==> src/rtl/line_follow_ctrl.sv <==
// Line-following rover drive controller: synchronised and debounced sensors, follow/recovery FSM, H-bridge outputs.
// Optional feature macro: ROVER_PWM_EN (PWM gating of motor_en by duty).
module line_follow_ctrl #(
   parameter int unsigned N_SENSE     = 3,
   parameter int unsigned DEBOUNCE    = 4,
   parameter int unsigned TURN_CYCLES = 1000,
   parameter int unsigned LOST_CYCLES = 5000,
   parameter int unsigned PWM_W       = 8
) (
   input  logic               clk,
   input  logic               reset,
   input  logic               run,
   input  logic [N_SENSE-1:0] induct,
   input  logic               proxim,
   input  logic               red,
   input  logic [PWM_W-1:0]   duty,
   output logic [3:0]         motor_in,
   output logic [1:0]         motor_en,
   output logic [2:0]         state_o,
   output logic               cone_seen
);

   localparam int unsigned NS   = N_SENSE + 2;
   localparam int unsigned MID  = N_SENSE / 2;
   localparam int unsigned DBW  = $clog2(DEBOUNCE + 1);
   localparam int unsigned CMAX = (TURN_CYCLES > LOST_CYCLES) ? TURN_CYCLES : LOST_CYCLES;
   localparam int unsigned CW   = $clog2(CMAX + 1);

   localparam logic [3:0]     DIR_OFF   = 4'b0000;
   localparam logic [3:0]     DIR_FWD   = 4'b0110;
   localparam logic [3:0]     DIR_LEFT  = 4'b1010;
   localparam logic [3:0]     DIR_RIGHT = 4'b0101;
   // Sensor vector is {red, proxim, induct}; induct idles high (no tape) out of reset.
   localparam logic [NS-1:0]  FILT_RST  = {2'b00, {N_SENSE{1'b1}}};
   localparam logic [DBW-1:0] DB_END    = DBW'(DEBOUNCE - 1);
   localparam logic [CW-1:0]  TURN_END  = CW'(TURN_CYCLES - 1);
   localparam logic [CW-1:0]  LOST_END  = CW'(LOST_CYCLES - 1);
   localparam logic [CW-1:0]  CNT_SAT   = CW'(CMAX);

   typedef enum logic [2:0] {
      S_IDLE   = 3'd0,
      S_FOLLOW = 3'd1,
      S_LOST   = 3'd2,
      S_AVOID  = 3'd3,
      S_JUNC   = 3'd4,
      S_STOP   = 3'd5
   } state_e;

   logic [NS-1:0]  sync1_q, sync2_q, filt_q, filt_d;
   logic [DBW-1:0] db_cnt_q [NS];
   logic [DBW-1:0] db_cnt_d [NS];

   state_e         state_q, state_d;
   logic [CW-1:0]  cnt_q, cnt_d, cnt_inc;
   logic [3:0]     motor_q, motor_d, last_dir_q, last_dir_d, class_dir, junc_dir;
   logic [1:0]     en_q, en_d;
   logic           branch_q, branch_d, cone_q, cone_d, red_prev_q;
   logic           drive, pwm_on;

   logic [N_SENSE-1:0] tape;
   logic               tl, tr, t_all, t_none, prox_f, red_f;

   always_comb begin
      filt_d = filt_q;
      for (int unsigned i = 0; i < NS; i++) begin
         db_cnt_d[i] = '0;
         if (sync2_q[i] != filt_q[i]) begin
            if (db_cnt_q[i] == DB_END) filt_d[i] = sync2_q[i];
            else                       db_cnt_d[i] = db_cnt_q[i] + 1'b1;
         end
      end
   end

   always_ff @(posedge clk) begin
      if (reset) begin
         sync1_q <= FILT_RST;
         sync2_q <= FILT_RST;
         filt_q  <= FILT_RST;
         for (int unsigned i = 0; i < NS; i++) db_cnt_q[i] <= '0;
      end else begin
         sync1_q <= {red, proxim, induct};
         sync2_q <= sync1_q;
         filt_q  <= filt_d;
         for (int unsigned i = 0; i < NS; i++) db_cnt_q[i] <= db_cnt_d[i];
      end
   end

   assign tape   = ~filt_q[N_SENSE-1:0];
   assign tl     = |tape[N_SENSE-1:MID+1];
   assign tr     = |tape[MID-1:0];
   assign t_all  = &tape;
   assign t_none = ~|tape;
   assign prox_f = filt_q[N_SENSE];
   assign red_f  = filt_q[N_SENSE+1];

   assign class_dir = (tl & ~tr) ? DIR_LEFT : (tr & ~tl) ? DIR_RIGHT : DIR_FWD;
   assign junc_dir  = (branch_q ^ cone_q) ? DIR_LEFT : DIR_RIGHT;
   assign cnt_inc   = (cnt_q == CNT_SAT) ? cnt_q : cnt_q + 1'b1;

`ifdef ROVER_PWM_EN
   logic [PWM_W-1:0] pwm_q;
   always_ff @(posedge clk) begin
      if (reset) pwm_q <= '0;
      else       pwm_q <= pwm_q + 1'b1;
   end
   assign pwm_on = (pwm_q < duty);
`else
   logic unused_duty;
   assign unused_duty = ^duty;
   assign pwm_on      = 1'b1;
`endif

   always_comb begin
      state_d    = state_q;
      cnt_d      = '0;
      motor_d    = DIR_OFF;
      drive      = 1'b0;
      last_dir_d = last_dir_q;
      branch_d   = branch_q;
      cone_d     = cone_q;

      case (state_q)
         S_IDLE:   if (run) state_d = S_FOLLOW;
         S_FOLLOW: begin
            if (prox_f)      state_d = S_AVOID;
            else if (t_all)  state_d = S_JUNC;
            else if (t_none) state_d = S_LOST;
         end
         S_AVOID:  if (cnt_q == TURN_END) state_d = S_FOLLOW;
         S_JUNC: begin
            if (prox_f)                  state_d = S_AVOID;
            else if (cnt_q == TURN_END)  state_d = S_FOLLOW;
         end
         S_LOST: begin
            if (!t_none)                 state_d = S_FOLLOW;
            else if (cnt_q == LOST_END)  state_d = S_STOP;
         end
         S_STOP:   if (!t_none) state_d = S_FOLLOW;
         default:  state_d = S_IDLE;
      endcase
      if (!run) state_d = S_IDLE;

      // The shared timer runs only while a timed state is held; any transition restarts it.
      if (state_d == state_q && (state_q == S_AVOID || state_q == S_JUNC || state_q == S_LOST))
         cnt_d = cnt_inc;

      // Outputs are registered alongside the state they belong to.
      case (state_d)
         S_FOLLOW: begin motor_d = class_dir;  drive = 1'b1; end
         S_AVOID:  begin motor_d = DIR_LEFT;   drive = 1'b1; end
         S_JUNC:   begin motor_d = junc_dir;   drive = 1'b1; end
         S_LOST:   begin motor_d = last_dir_q; drive = 1'b1; end
         default:  begin motor_d = DIR_OFF;    drive = 1'b0; end
      endcase
      en_d = drive ? {2{pwm_on}} : 2'b00;

      if (state_q == S_FOLLOW && !t_none && !t_all) last_dir_d = class_dir;

      if (red_f & ~red_prev_q) branch_d = ~branch_q;
      if (~red_f & red_prev_q) cone_d   = 1'b0;
      if (state_d == S_AVOID)  cone_d   = 1'b1;
   end

   always_ff @(posedge clk) begin
      if (reset) begin
         state_q    <= S_IDLE;
         cnt_q      <= '0;
         motor_q    <= DIR_OFF;
         en_q       <= 2'b00;
         last_dir_q <= DIR_FWD;
         branch_q   <= 1'b0;
         cone_q     <= 1'b0;
         red_prev_q <= 1'b0;
      end else begin
         state_q    <= state_d;
         cnt_q      <= cnt_d;
         motor_q    <= motor_d;
         en_q       <= en_d;
         last_dir_q <= last_dir_d;
         branch_q   <= branch_d;
         cone_q     <= cone_d;
         red_prev_q <= red_f;
      end
   end

   assign motor_in  = motor_q;
   assign motor_en  = en_q;
   assign state_o   = state_q;
   assign cone_seen = cone_q;

endmodule
==> config.mk <==
export PLATFORM = asap7
export DESIGN_NAME = line_follow_ctrl
export DESIGN_NICKNAME = d
export VERILOG_FILES = /design/src/rtl/line_follow_ctrl.sv
export SDC_FILE = /design/constraint.sdc
export NUM_CORES = 1
export LEC_CHECK = 0
export BUFFER_PORTS_ARGS = -buffer_cell BUFx3_ASAP7_75t_R
export CELL_PAD_IN_SITES_DETAIL_PLACEMENT = 0
export CELL_PAD_IN_SITES_GLOBAL_PLACEMENT = 1
export CORE_UTILIZATION = 48
export CORNER = BC
export CTS_CLUSTER_DIAMETER = 10
export DETAILED_ROUTE_END_ITERATION = 6
export PLACE_DENSITY_LB_ADDON = 0.1
export SYNTH_ARGS = -nofsm -noshare
export SYNTH_HDL_FRONTEND = slang
export SYNTH_SLANG_ARGS = --single-unit
==> constraint.sdc <==
# times in ps, capacitances in fF
create_clock -name clk -period 340 [get_ports clk]
set_clock_uncertainty 5 [all_clocks]
set_input_delay 17 -clock clk [delete_from_list [all_inputs] [get_ports clk]]
set_output_delay 17 -clock clk [all_outputs]
set_load 1 [all_outputs]
==> qor.csv, run 1 <==
stage,metric,value,unit
yosys,synthesized instance count,287,
pwr,VDD IR-drop max,3.521,mV
finish,layout cell share with drive strength beyond 1,39.76,%
finish,cell area after layout,45.05,um2
worst_setup_path,crit path capture type,register,
clock_tree,root buffer cell,BUFx2,
min_path,hold crit path type,in -> reg,
clock_tree,htree depth,3,
floorplanning,Core Area,80.83,um2
global_route,first-pass GRT wire length,1.003,mm
route,Antenna Nets Post-Route,0,
sta,Rel. slew slack,57.81,%
finish,final core utilization,55.74,%
global_route,vias in the first global route,2339,
yosys,ys async rst share,0,%
floorplanning,area of the die,123.3,um2
floorplanning,IO Pins,26,
yosys,Post-Syn Area,39.77,um2
yosys,share of the synthesized area in the top cell type,42.52,%
min_path,Hold Path Depth,4,
route,drt pass-1 iters,3,
yosys,Post-Syn Nets,303,
finish,fillcell total,455,
route,DRC,0,
worst_setup_path,critical path cell sequence,"OR3x1, OR4x1, AO21x1, AO31x2, XNOR2x1, AND4x2, AND3x2",
job,Max-Cap Viols,0,
worst_setup_path,Reg2Reg Depth,7,
finish,Antenna diodes,0,
sta,Tightest Pin Transition,135.0,ps
clock_tree,"Clk Latency, worst-skew pair",45,ps
clock_tree,CTS clock-pin slew for the worst setup and hold paths,22,ps
sta,fin. max-slew vios,0,
yosys,Yosys Warn Count,2,
yosys,Synth Flop Type,DFFHQNx1,
placement,gpl congestion,0.5389,
outcome,outcome,finished clean,
yosys,post-synth cell types,39,
clock_tree,Inserted Clock Buffers,9,
global_route,GRT overflow,0,
worst_setup_path,reg2reg setup slack,73,ps
worst_setup_path,capturing point of the worst reg2reg path,cnt_q[4]$_SDFFE_PP0N_,
pwr,pwr/cell area,11390,mW/mm2
sta,crit share post-route,78.60,%
clock_tree,"Gates resized, CTS repair",0,
pwr,P_leak,0.02825,uW
clock_tree,CTS Sinks,58,
worst_setup_path,"Req. time, crit path",371,ps
global_route,Global Route Usage Sum,6.268,%
worst_setup_path,Worst path slowest cell,DFFHQNx1,
finish,Area growth syn-to-layout,13.27,%
worst_setup_path,CP startpoint kind,register,
floorplanning,floorplan row count,33,
yosys,dominant cells by area after synthesis,"DFFHQNx1 43%, XOR2x2 5.6%, AND3x1 5.1%",
sta,total negative setup slack,0,ps
finish,area of the multi-input gates,20.06,um2
clock_tree,clock tree from TritonCTS,done,
worst_setup_path,crit path kind,reg -> reg,
placement,Port-buffer cells,17,
sta,Final Hold Vio Count,0,
placement,Detail Placement HPWL,408.4,um
placement,DP Area,41.86,um2
yosys,most instantiated cells after synthesis,"58 x DFFHQNx1, 29 x INVx1, 23 x AND3x1",
sta,Final Setup Violations,0,
worst_setup_path,R2R Path Start,filt_q[0]$_SDFFE_PP1P_,
route,vias after detailed routing,2432,
sta,WHS,2.979,ps
yosys,post-synthesis sequential area ratio,42.52,%
finish,FF+latch area,16.91,um2
worst_setup_path,"Max FO, Critical Path",13,
yosys,cell accounting for the most synthesized area,DFFHQNx1,
min_path,Hold Crit Start,run,
floorplanning,Die Wd,11.10,um
clock_tree,clk buf depth,2,
sta,Fmax achieved,3742,MHz
floorplanning,initial core utilization,49.21,%
route,Via density,6.188,
yosys,synthesized flop and latch total,58,
clock_tree,post-CTS setup buffer count,0,
global_route,largest net degree at the start of global routing,27,
finish,nets@finish,339,
route,initial DRC count,52,
min_path,Worst Hold Path EP,state_o[0]$_SDFF_PP0_,
route,DR WL/cell,1.476,um
worst_setup_path,Critical Path Max Stage Delay,62,ps
yosys,syn avg cell area,0.1386,um2
worst_setup_path,Crit path max-delay family,simple AND/OR/NAND/NOR gates,
sta,shortest period the worst path allows,267.2,ps
sta,setup repair after global routing missed its margin,no,
worst_setup_path,CP bufs+invs,0,
floorplanning,Die Y,11.10,um
route,final wirelength,580,um
worst_setup_path,Critical Path AT,298,ps
yosys,"count leader, synth",DFFHQNx1,
## layout by cell type (no fill, tap or decap), types with 2 or more instances in the layout
master	instances
AO21x1	14
NOR2x1	13
AOI211x1	2
AOI21x1	4
AND2x2	16
OR3x2	5
INVx2	2
XNOR2x1	3
OR4x1	5
OA211x2	8
BUFx2	29
AND4x1	6
XOR2x2	14
OAI21x1	5
OR3x1	8
BUFx4f	2
DFFHQNx1	58
AND4x2	2
NAND2x1	17
AND3x2	5
OA21x2	8
INVx1	29
BUFx3	18
XNOR2x2	2
OR2x2	8
AND3x1	23
AND5x1	2
AO32x1	4
## area by class of cell
class | count | share of cell area [%]
multi-input combinational | 185 | 44.53
timing repair buffer | 38 | 6.731
tap | 66 | 4.272
clock buffer | 13 | 3.463
inverter | 31 | 3.074
sequential | 58 | 37.54
clock inverter | 2 | 0.3883
## cell families (layout without fill, tap and decap cells)
family	Yosys count	in the layout	share of synthesized area, %
buf+inv	44	84	7.038
compound gates	50	50	14.44
xor+xnor	19	19	7.771
flops	58	58	42.52
simple gates	115	115	27.90
fa+ha+maj	1	1	0.3299
## metrics by stage
step	power (uW)	instances	worst slack, ps
2_1_floorplan	303.4	287	85.05
3_3_place_gp	309.4	358	71.68
3_5_place_dp	309.4	358	72.06
4_1_cts	516.9	393	74.33
5_1_grt	526.8	393	63.79
6_report	513.0	393	72.76
## worst min-delay path, cell delays in order
cell    delay, ps
BUFx2          11
BUFx3          15
BUFx2          14
AND3x1         10
## what timing repair did
item,4_1_cts,5_1_grt
endpoints found under the setup margin,0,0
endpoints found under the hold margin,18,0
hold buffers,20,0
## per-layer routing
layer | global-route usage, % | vias to the layer above | wire (um)
M7 | 0 | - | 0
M6 | 0 | 0 | 0
M5 | 2.116 | 0 | 14
M4 | 2.530 | 16 | 32
M3 | 12.51 | 63 | 285
M2 | 13.44 | 1313 | 248
M1 | - | 1040 | -
## sequential cells by signal (all words and copies together), names as in the netlist
signal	flops
motor_in	4
sync2_q	5
cone_seen	1
sync1_q	5
state_o	3
cnt_q	13
motor_en	1
red_prev_q	1
db_cnt_q	15
branch_q	1
filt_q	5
last_dir_q	4
## power breakdown
| group | switching [uW] | internal [uW] |
|---|---|---|
| combinational | 18.5 | 21.8 |
| clock | 97.6 | 112 |
| sequential | 3.79 | 260 |
| total | 120 | 393 |
## worst max path at each step
| stage | startpoint | to | slack (ps) | depth (start not counted) |
|---|---|---|---|---|
| 2_1_floorplan | cnt_q[1]$_SDFFE_PP0N_ | cnt_q[5]$_SDFFE_PP0N_ | 85 | 8 |
| 3_3_place_gp | filt_q[2]$_SDFFE_PP1P_ | cnt_q[10]$_SDFFE_PP0N_ | 72 | 7 |
| 3_5_place_dp | filt_q[2]$_SDFFE_PP1P_ | cnt_q[4]$_SDFFE_PP0N_ | 72 | 7 |
| 4_1_cts | filt_q[0]$_SDFFE_PP1P_ | cnt_q[4]$_SDFFE_PP0N_ | 74 | 7 |
| 5_1_grt | filt_q[0]$_SDFFE_PP1P_ | cnt_q[4]$_SDFFE_PP0N_ | 64 | 7 |
| 6_report | filt_q[0]$_SDFFE_PP1P_ | cnt_q[4]$_SDFFE_PP0N_ | 73 | 7 |
Note: power is estimated with default switching activity, not from simulation.
==> run 2, diff against run 1 <==
--- a/config.mk
+++ b/config.mk
@@ -5,10 +5,11 @@
 export SDC_FILE = /design/constraint.sdc
 export NUM_CORES = 1
 export LEC_CHECK = 0
+export ABC_AREA = 1
 export BUFFER_PORTS_ARGS = -buffer_cell BUFx3_ASAP7_75t_R
 export CELL_PAD_IN_SITES_DETAIL_PLACEMENT = 0
 export CELL_PAD_IN_SITES_GLOBAL_PLACEMENT = 1
-export CORE_UTILIZATION = 48
+export CORE_UTILIZATION = 44
 export CORNER = BC
 export CTS_CLUSTER_DIAMETER = 10
 export DETAILED_ROUTE_END_ITERATION = 6
==> constraint.sdc (replaced) <==
# times in ps, capacitances in fF
create_clock -name clk -period 240 [get_ports clk]
set_clock_uncertainty 5 [all_clocks]
set_input_delay 12 -clock clk [delete_from_list [all_inputs] [get_ports clk]]
set_output_delay 12 -clock clk [all_outputs]
set_load 1 [all_outputs]
==> qor.csv, run 2 <==
stage,metric,value,unit
clock_tree,CTS clock-pin slew for the worst setup and hold paths,23,ps
finish,layout cell share with drive strength beyond 1,42.32,%
worst_setup_path,crit path capture type,register,
global_route,largest net degree at the start of global routing,14,
sta,Fmax achieved,4226,MHz
yosys,post-synthesis sequential area ratio,37.24,%
job,Max-Cap Viols,0,
route,M4 WL,25,um
clock_tree,clock tree from TritonCTS,done,
route,DRC,0,
yosys,share of the synthesized area in the top cell type,37.24,%
pwr,Total Power,721.8,uW
clock_tree,CTS Sinks,58,
clock_tree,htree depth,3,
worst_setup_path,R2R Path Start,state_o[1]$_SDFF_PP0_,
yosys,most instantiated cells after synthesis,"58 x DFFHQNx1, 52 x INVx1, 42 x NOR2x1",
floorplanning,area of the die,147.8,um2
yosys,Synth Flop Type,DFFHQNx1,
worst_setup_path,CP startpoint kind,register,
global_route,vias in the first global route,2742,
sta,WHS,5.894,ps
sta,"Worst Setup Slack, final",3.375,ps
yosys,post-synth cell types,29,
global_route,Global Route Usage Sum,6.041,%
sta,shortest period the worst path allows,236.6,ps
placement,Detail Placement HPWL,499.6,um
sta,Tightest Pin Transition,45.68,ps
floorplanning,Core Area,100.9,um2
min_path,Hold Crit Start,red,
floorplanning,IO Pins,26,
finish,nets@finish,434,
route,vias after detailed routing,2758,
finish,Antenna diodes,0,
yosys,"count leader, synth",DFFHQNx1,
global_route,M2 usage,13.42,%
floorplanning,floorplan row count,37,
clock_tree,clk buf depth,2,
pwr,pwr/cell area,13080,mW/mm2
route,initial DRC count,27,
route,Via density,5.549,
finish,cell area after layout,55.19,um2
yosys,synthesized flop and latch total,58,
floorplanning,Die Wd,12.16,um
finish,max reg flops,15,
min_path,hold crit path type,in -> reg,
route,final wirelength,648,um
route,DR WL/cell,1.304,um
yosys,Yosys Warn Count,2,
floorplanning,initial core utilization,45.02,%
clock_tree,"Clk Latency, worst-skew pair",46,ps
finish,fin cells,497,
finish,top flop regs,"db_cnt_q: 15 flops, cnt_q: 13 flops",
finish,most frequent cells in the layout,"55 x DFFHQNx1, 52 x INVx1, 48 x BUFx3",
outcome,outcome,finished clean,
sta,Final Setup Violations,0,
yosys,syn avg cell area,0.1336,um2
route,M2 Routed Length,290,um
finish,Biggest register,db_cnt_q,
worst_setup_path,crit path from,state_o[1]$_SDFF_PP0_,
floorplanning,Die Y,12.16,um
placement,gpl congestion,0.5337,
sta,fin. max-slew vios,0,
placement,DP Area,50.67,um2
global_route,GRT overflow,0,
placement,dpl ws,-1.118,ps
global_route,M4 GRT Util,1.854,%
pwr,P_leak,0.03567,uW
worst_setup_path,"Max FO, Critical Path",6,
clock_tree,root buffer cell,BUFx2,
route,Antenna Nets Post-Route,0,
yosys,ys async rst share,0,%
route,M3 WL post-DR,312,um
worst_setup_path,crit path kind,reg -> reg,
placement,placed instance count,449,
sta,crit share post-route,98.59,%
yosys,Post-Syn Nets,356,
clock_tree,Inserted Clock Buffers,9,
sta,setup repair after global routing missed its margin,yes,
finish,"commonest non-fill, non-tap cell in the layout",DFFHQNx1,
route,drt pass-1 iters,4,
finish,Area growth syn-to-layout,21.51,%
global_route,gr busiest metal,M2,
worst_setup_path,"Req. time, crit path",270,ps
sta,Rel. slew slack,85.72,%
placement,Port-buffer cells,17,
pwr,VDD IR-drop max,4.290,mV
global_route,first-pass GRT wire length,1.154,mm
worst_setup_path,Critical Path AT,267,ps
global_route,M3 Use GR,11.69,%
yosys,Post-Syn Area,45.42,um2
yosys,cell accounting for the most synthesized area,DFFHQNx1,
sta,Final Hold Vio Count,0,
yosys,synthesized instance count,340,
yosys,dominant cells by area after synthesis,"DFFHQNx1 37%, NOR2x1 8.1%, NOR3x2 6.4%",
run 2: power breakdown:
part / internal (uW) / switching, uW
sequential: 368 / 4.70
clock: 110 / 142
combinational: 44.5 / 52.3
total: 523 / 199
run 2: final timing paths:
path / to / slack [ps] / cells after the start
max: cnt_q[9]$_SDFFE_PP0N_ / 3 / 12
max reg2reg: cnt_q[9]$_SDFFE_PP0N_ / 3 / 12
min reg2reg: sync2_q[3]$_SDFF_PP0_ / 25 / 1
min: sync1_q[4]$_SDFF_PP0_ / 6 / 5
run 2: critical path, stage by stage (launching register included):
cell and delay [ps]:
DFFHQNx2 55, INVx6 9, NOR2x2 12, NAND2x2 13, AOI21x1 15, INVx1 9, NAND2x1 11, NOR2x1 9
AOI21x1 15, XOR2x1 19, OAI21x1 15, BUFx6f 22, NOR3x2 10
run 2: per-layer routing:
layer  up-vias  share of wire (%)
M6           0                  0
M3          64                 48
M1        1201                  -
M4          27                3.9
M7           -                  0
M5           0                3.1
M2        1466                 45
run 2: layout make-up:
cell class,instances,area (um2)
Fill cell,545,45.69
Clock buffer,13,1.196
Timing Repair Buffer,77,6.896
Clock inverter,3,0.2479
Multi-Input combinational cell,210,24.79
Sequential cell,58,16.96
Inverter,62,2.945
Tap cell,74,2.158
run 2: what timing repair did:
| item | in CTS | in global routing |
|---|---|---|
| endpoints found under the setup margin | 9 | 17 |
| pin swaps | 0 | 15 |
| hold buffers | 21 | 0 |
| setup buffers | 2 | 9 |
| endpoints found under the hold margin | 16 | 0 |
| gates resized for setup | 1 | 8 |
run 2: stage by stage:
step	setup TNS [ps]	utilization, %
floorplan	-46.79	-
global placement	-17.05	50.22
detailed placement	-7.422	50.22
CTS	0	53.36
global route	-3.747	54.70
finish	0	54.70
run 2: cells by family (layout without fill, tap and decap cells):
group / Yosys count / after routing / share of synthesized area (%)
AND/OR/NAND/NOR: 128 / 128 / 32.46
buffers and inverters: 72 / 155 / 9.246
AO/OA/AOI/OAI: 70 / 70 / 16.79
flip-flops: 58 / 58 / 37.24
XOR/XNOR: 12 / 12 / 4.270
==> run 3, diff against run 2 <==
--- a/config.mk
+++ b/config.mk
@@ -5,15 +5,16 @@
 export SDC_FILE = /design/constraint.sdc
 export NUM_CORES = 1
 export LEC_CHECK = 0
-export ABC_AREA = 1
 export BUFFER_PORTS_ARGS = -buffer_cell BUFx3_ASAP7_75t_R
 export CELL_PAD_IN_SITES_DETAIL_PLACEMENT = 0
 export CELL_PAD_IN_SITES_GLOBAL_PLACEMENT = 1
-export CORE_UTILIZATION = 44
+export CORE_MARGIN = 1
+export CORE_UTILIZATION = 43
 export CORNER = BC
 export CTS_CLUSTER_DIAMETER = 10
 export DETAILED_ROUTE_END_ITERATION = 6
 export PLACE_DENSITY_LB_ADDON = 0.1
+export SKIP_LAST_GASP = 1
 export SYNTH_ARGS = -nofsm -noshare
 export SYNTH_HDL_FRONTEND = slang
 export SYNTH_SLANG_ARGS = --single-unit
==> qor.csv, run 3 (synthesis gave the netlist of run 1 again) <==
stage,metric,value,unit
outcome,outcome,"complete, but fails checks",
outcome,failing checks,setup timing,
pwr,Total Power,670.7,uW
route,M3 WL post-DR,326,um
finish,layout cell share with drive strength beyond 1,48.52,%
route,vias after detailed routing,2672,
placement,Port-buffer cells,17,
worst_setup_path,crit path kind,reg -> reg,
min_path,hold crit path type,in -> reg,
sta,"Worst Setup Slack, final",-0.9640,ps
placement,gpl congestion,0.5715,
floorplanning,Die Wd,11.62,um
clock_tree,CTS clock-pin slew for the worst setup and hold paths,28,ps
clock_tree,Inserted Clock Buffers,9,
worst_setup_path,"Req. time, crit path",273,ps
job,Max-Cap Viols,0,
finish,nets@finish,382,
route,M2 Routed Length,277,um
floorplanning,initial core utilization,44.04,%
sta,Final Setup Violations,6,
worst_setup_path,CP startpoint kind,register,
clock_tree,clk buf depth,2,
sta,Fmax achieved,4150,MHz
worst_setup_path,Critical Path Max Stage Delay,55,ps
finish,top flop regs,"db_cnt_q: 15 flops, cnt_q: 13 flops",
clock_tree,"Clk Latency, worst-skew pair",47,ps
sta,fin. max-slew vios,0,
sta,setup repair after global routing missed its margin,yes,
route,M4 WL,38,um
worst_setup_path,critical path cell sequence,"OR3x1, BUFx3, AO21x1, BUFx3, AO21x1, AOI211x1, AND4x2, AND3x2",
worst_setup_path,CP bufs+invs,2,
worst_setup_path,Crit path max-delay family,simple AND/OR/NAND/NOR gates,
route,drt pass-1 iters,3,
route,DR WL/cell,1.499,um
worst_setup_path,Worst path slowest cell,DFFHQNx2,
global_route,vias in the first global route,2571,
floorplanning,IO Pins,26,
worst_setup_path,crit path capture type,register,
global_route,largest net degree at the start of global routing,18,
global_route,first-pass GRT wire length,1.127,mm
clock_tree,clock tree from TritonCTS,done,
finish,most frequent cells in the layout,"57 x BUFx3, 53 x DFFHQNx1, 29 x INVx1, 29 x BUFx2, 23 x AND3x1",
floorplanning,floorplan row count,35,
route,Antenna Nets Post-Route,0,
pwr,VDD IR-drop max,4.315,mV
sta,Rel. slew slack,82.35,%
finish,fillcell total,506,
finish,Area growth syn-to-layout,23.09,%
sta,Tightest Pin Transition,56.47,ps
global_route,GRT overflow,0,
pwr,pwr/cell area,13700,mW/mm2
floorplanning,area of the die,135.0,um2
floorplanning,Core Area,90.32,um2
pwr,P_leak,0.03362,uW
finish,max reg flops,15,
worst_setup_path,"Max FO, Critical Path",7,
sta,Final Hold Vio Count,0,
route,Via density,6.059,
route,initial DRC count,72,
sta,shortest period the worst path allows,241.0,ps
clock_tree,htree depth,3,
placement,DP Area,45.53,um2
finish,cell area after layout,48.96,um2
finish,Biggest register,db_cnt_q,
route,final wirelength,661,um
worst_setup_path,Critical Path AT,274,ps
global_route,Global Route Usage Sum,6.452,%
sta,crit share post-route,100.4,%
finish,Antenna diodes,0,
finish,FF+latch area,16.99,um2
finish,"commonest non-fill, non-tap cell in the layout",BUFx3,
floorplanning,Die Y,11.62,um
route,DRC,0,
finish,area of the multi-input gates,20.19,um2
clock_tree,root buffer cell,BUFx2,
clock_tree,CTS Sinks,58,
placement,Detail Placement HPWL,457.7,um
-- run 3: cell count changes in the layout (fill, tap and decap cells not counted), moves of 11 or more --
| cell | change |
|---|---|
| NOR2x1 | -27 |
| INVx1 | -23 |
| AOI21x1 | -21 |
| AND3x1 | +19 |
| OAI21x1 | -11 |
-- run 3: cell type report --
class	instances	share of cell area [%]
well taps	70	4.169
multi-input cells	186	41.24
inverters	31	2.829
flip-flops and latches	58	34.69
repair buffers	80	14.00
clock inverters	7	1.727
clock buffers	9	1.340
-- run 3: worst min-delay path, stage by stage --
cell	delay, ps
BUFx2	11
BUFx3	11
BUFx2	12
AND2x2	12
BUFx2	12
-- run 3: metal layers --
layer / part of all wire, % / GRT usage (%) / vias up
M7: 0 / 0 / -
M6: 0 / 0 / 0
M5: 2.9 / 2.173 / 0
M4: 5.7 / 2.010 / 19
M3: 49 / 13.16 / 89
M2: 42 / 14.09 / 1434
M1: - / - / 1130
-- run 3: final timing paths --
path / startpoint / end / slack, ps / cells after the start
max: filt_q[1]$_SDFFE_PP1P_ / cnt_q[9]$_SDFFE_PP0N_ / -1 / 8
min: proxim / sync1_q[3]$_SDFF_PP0_ / 5 / 5
max reg2reg: filt_q[1]$_SDFFE_PP1P_ / cnt_q[9]$_SDFFE_PP0N_ / -1 / 8
min reg2reg: sync1_q[2]$_SDFF_PP1_ / sync2_q[2]$_SDFF_PP1_ / 26 / 1
-- run 3: what timing repair did --
| action | CTS | global route |
|---|---|---|
| cloned | 1 | 0 |
| hold buffers | 20 | 0 |
| setup buffers | 2 | 1 |
| pin swaps | 6 | 3 |
| setup endpoints to repair | 17 | 13 |
| resized for setup | 5 | 1 |
| hold endpoints to repair | 18 | 0 |
-- run 3: through the flow --
| step | util (%) | setup slack, ps | instances | setup TNS (ps) | hold WS, ps |
|---|---|---|---|---|---|
| 4_1_cts | 54.09 | -1.167 | 440 | -6.094 | 2.013 |
| 3_3_place_gp | 50.41 | -7.813 | 401 | -63.77 | 20.03 |
| 3_5_place_dp | 50.41 | -9.586 | 401 | -92.04 | 20.27 |
| 2_1_floorplan | - | -7.708 | 287 | -50.77 | 6.462 |
| 6_report | 54.21 | -0.9640 | 441 | -4.112 | 4.716 |
| 5_1_grt | 54.21 | -7.472 | 441 | -70.61 | 2.658 |
-- run 3: power by group --
group	total [uW]	switching [uW]	internal (uW)
clock	233	161	71.6
sequential	372	4.39	368
combinational	65.6	29.5	36.1
total	671	195	476
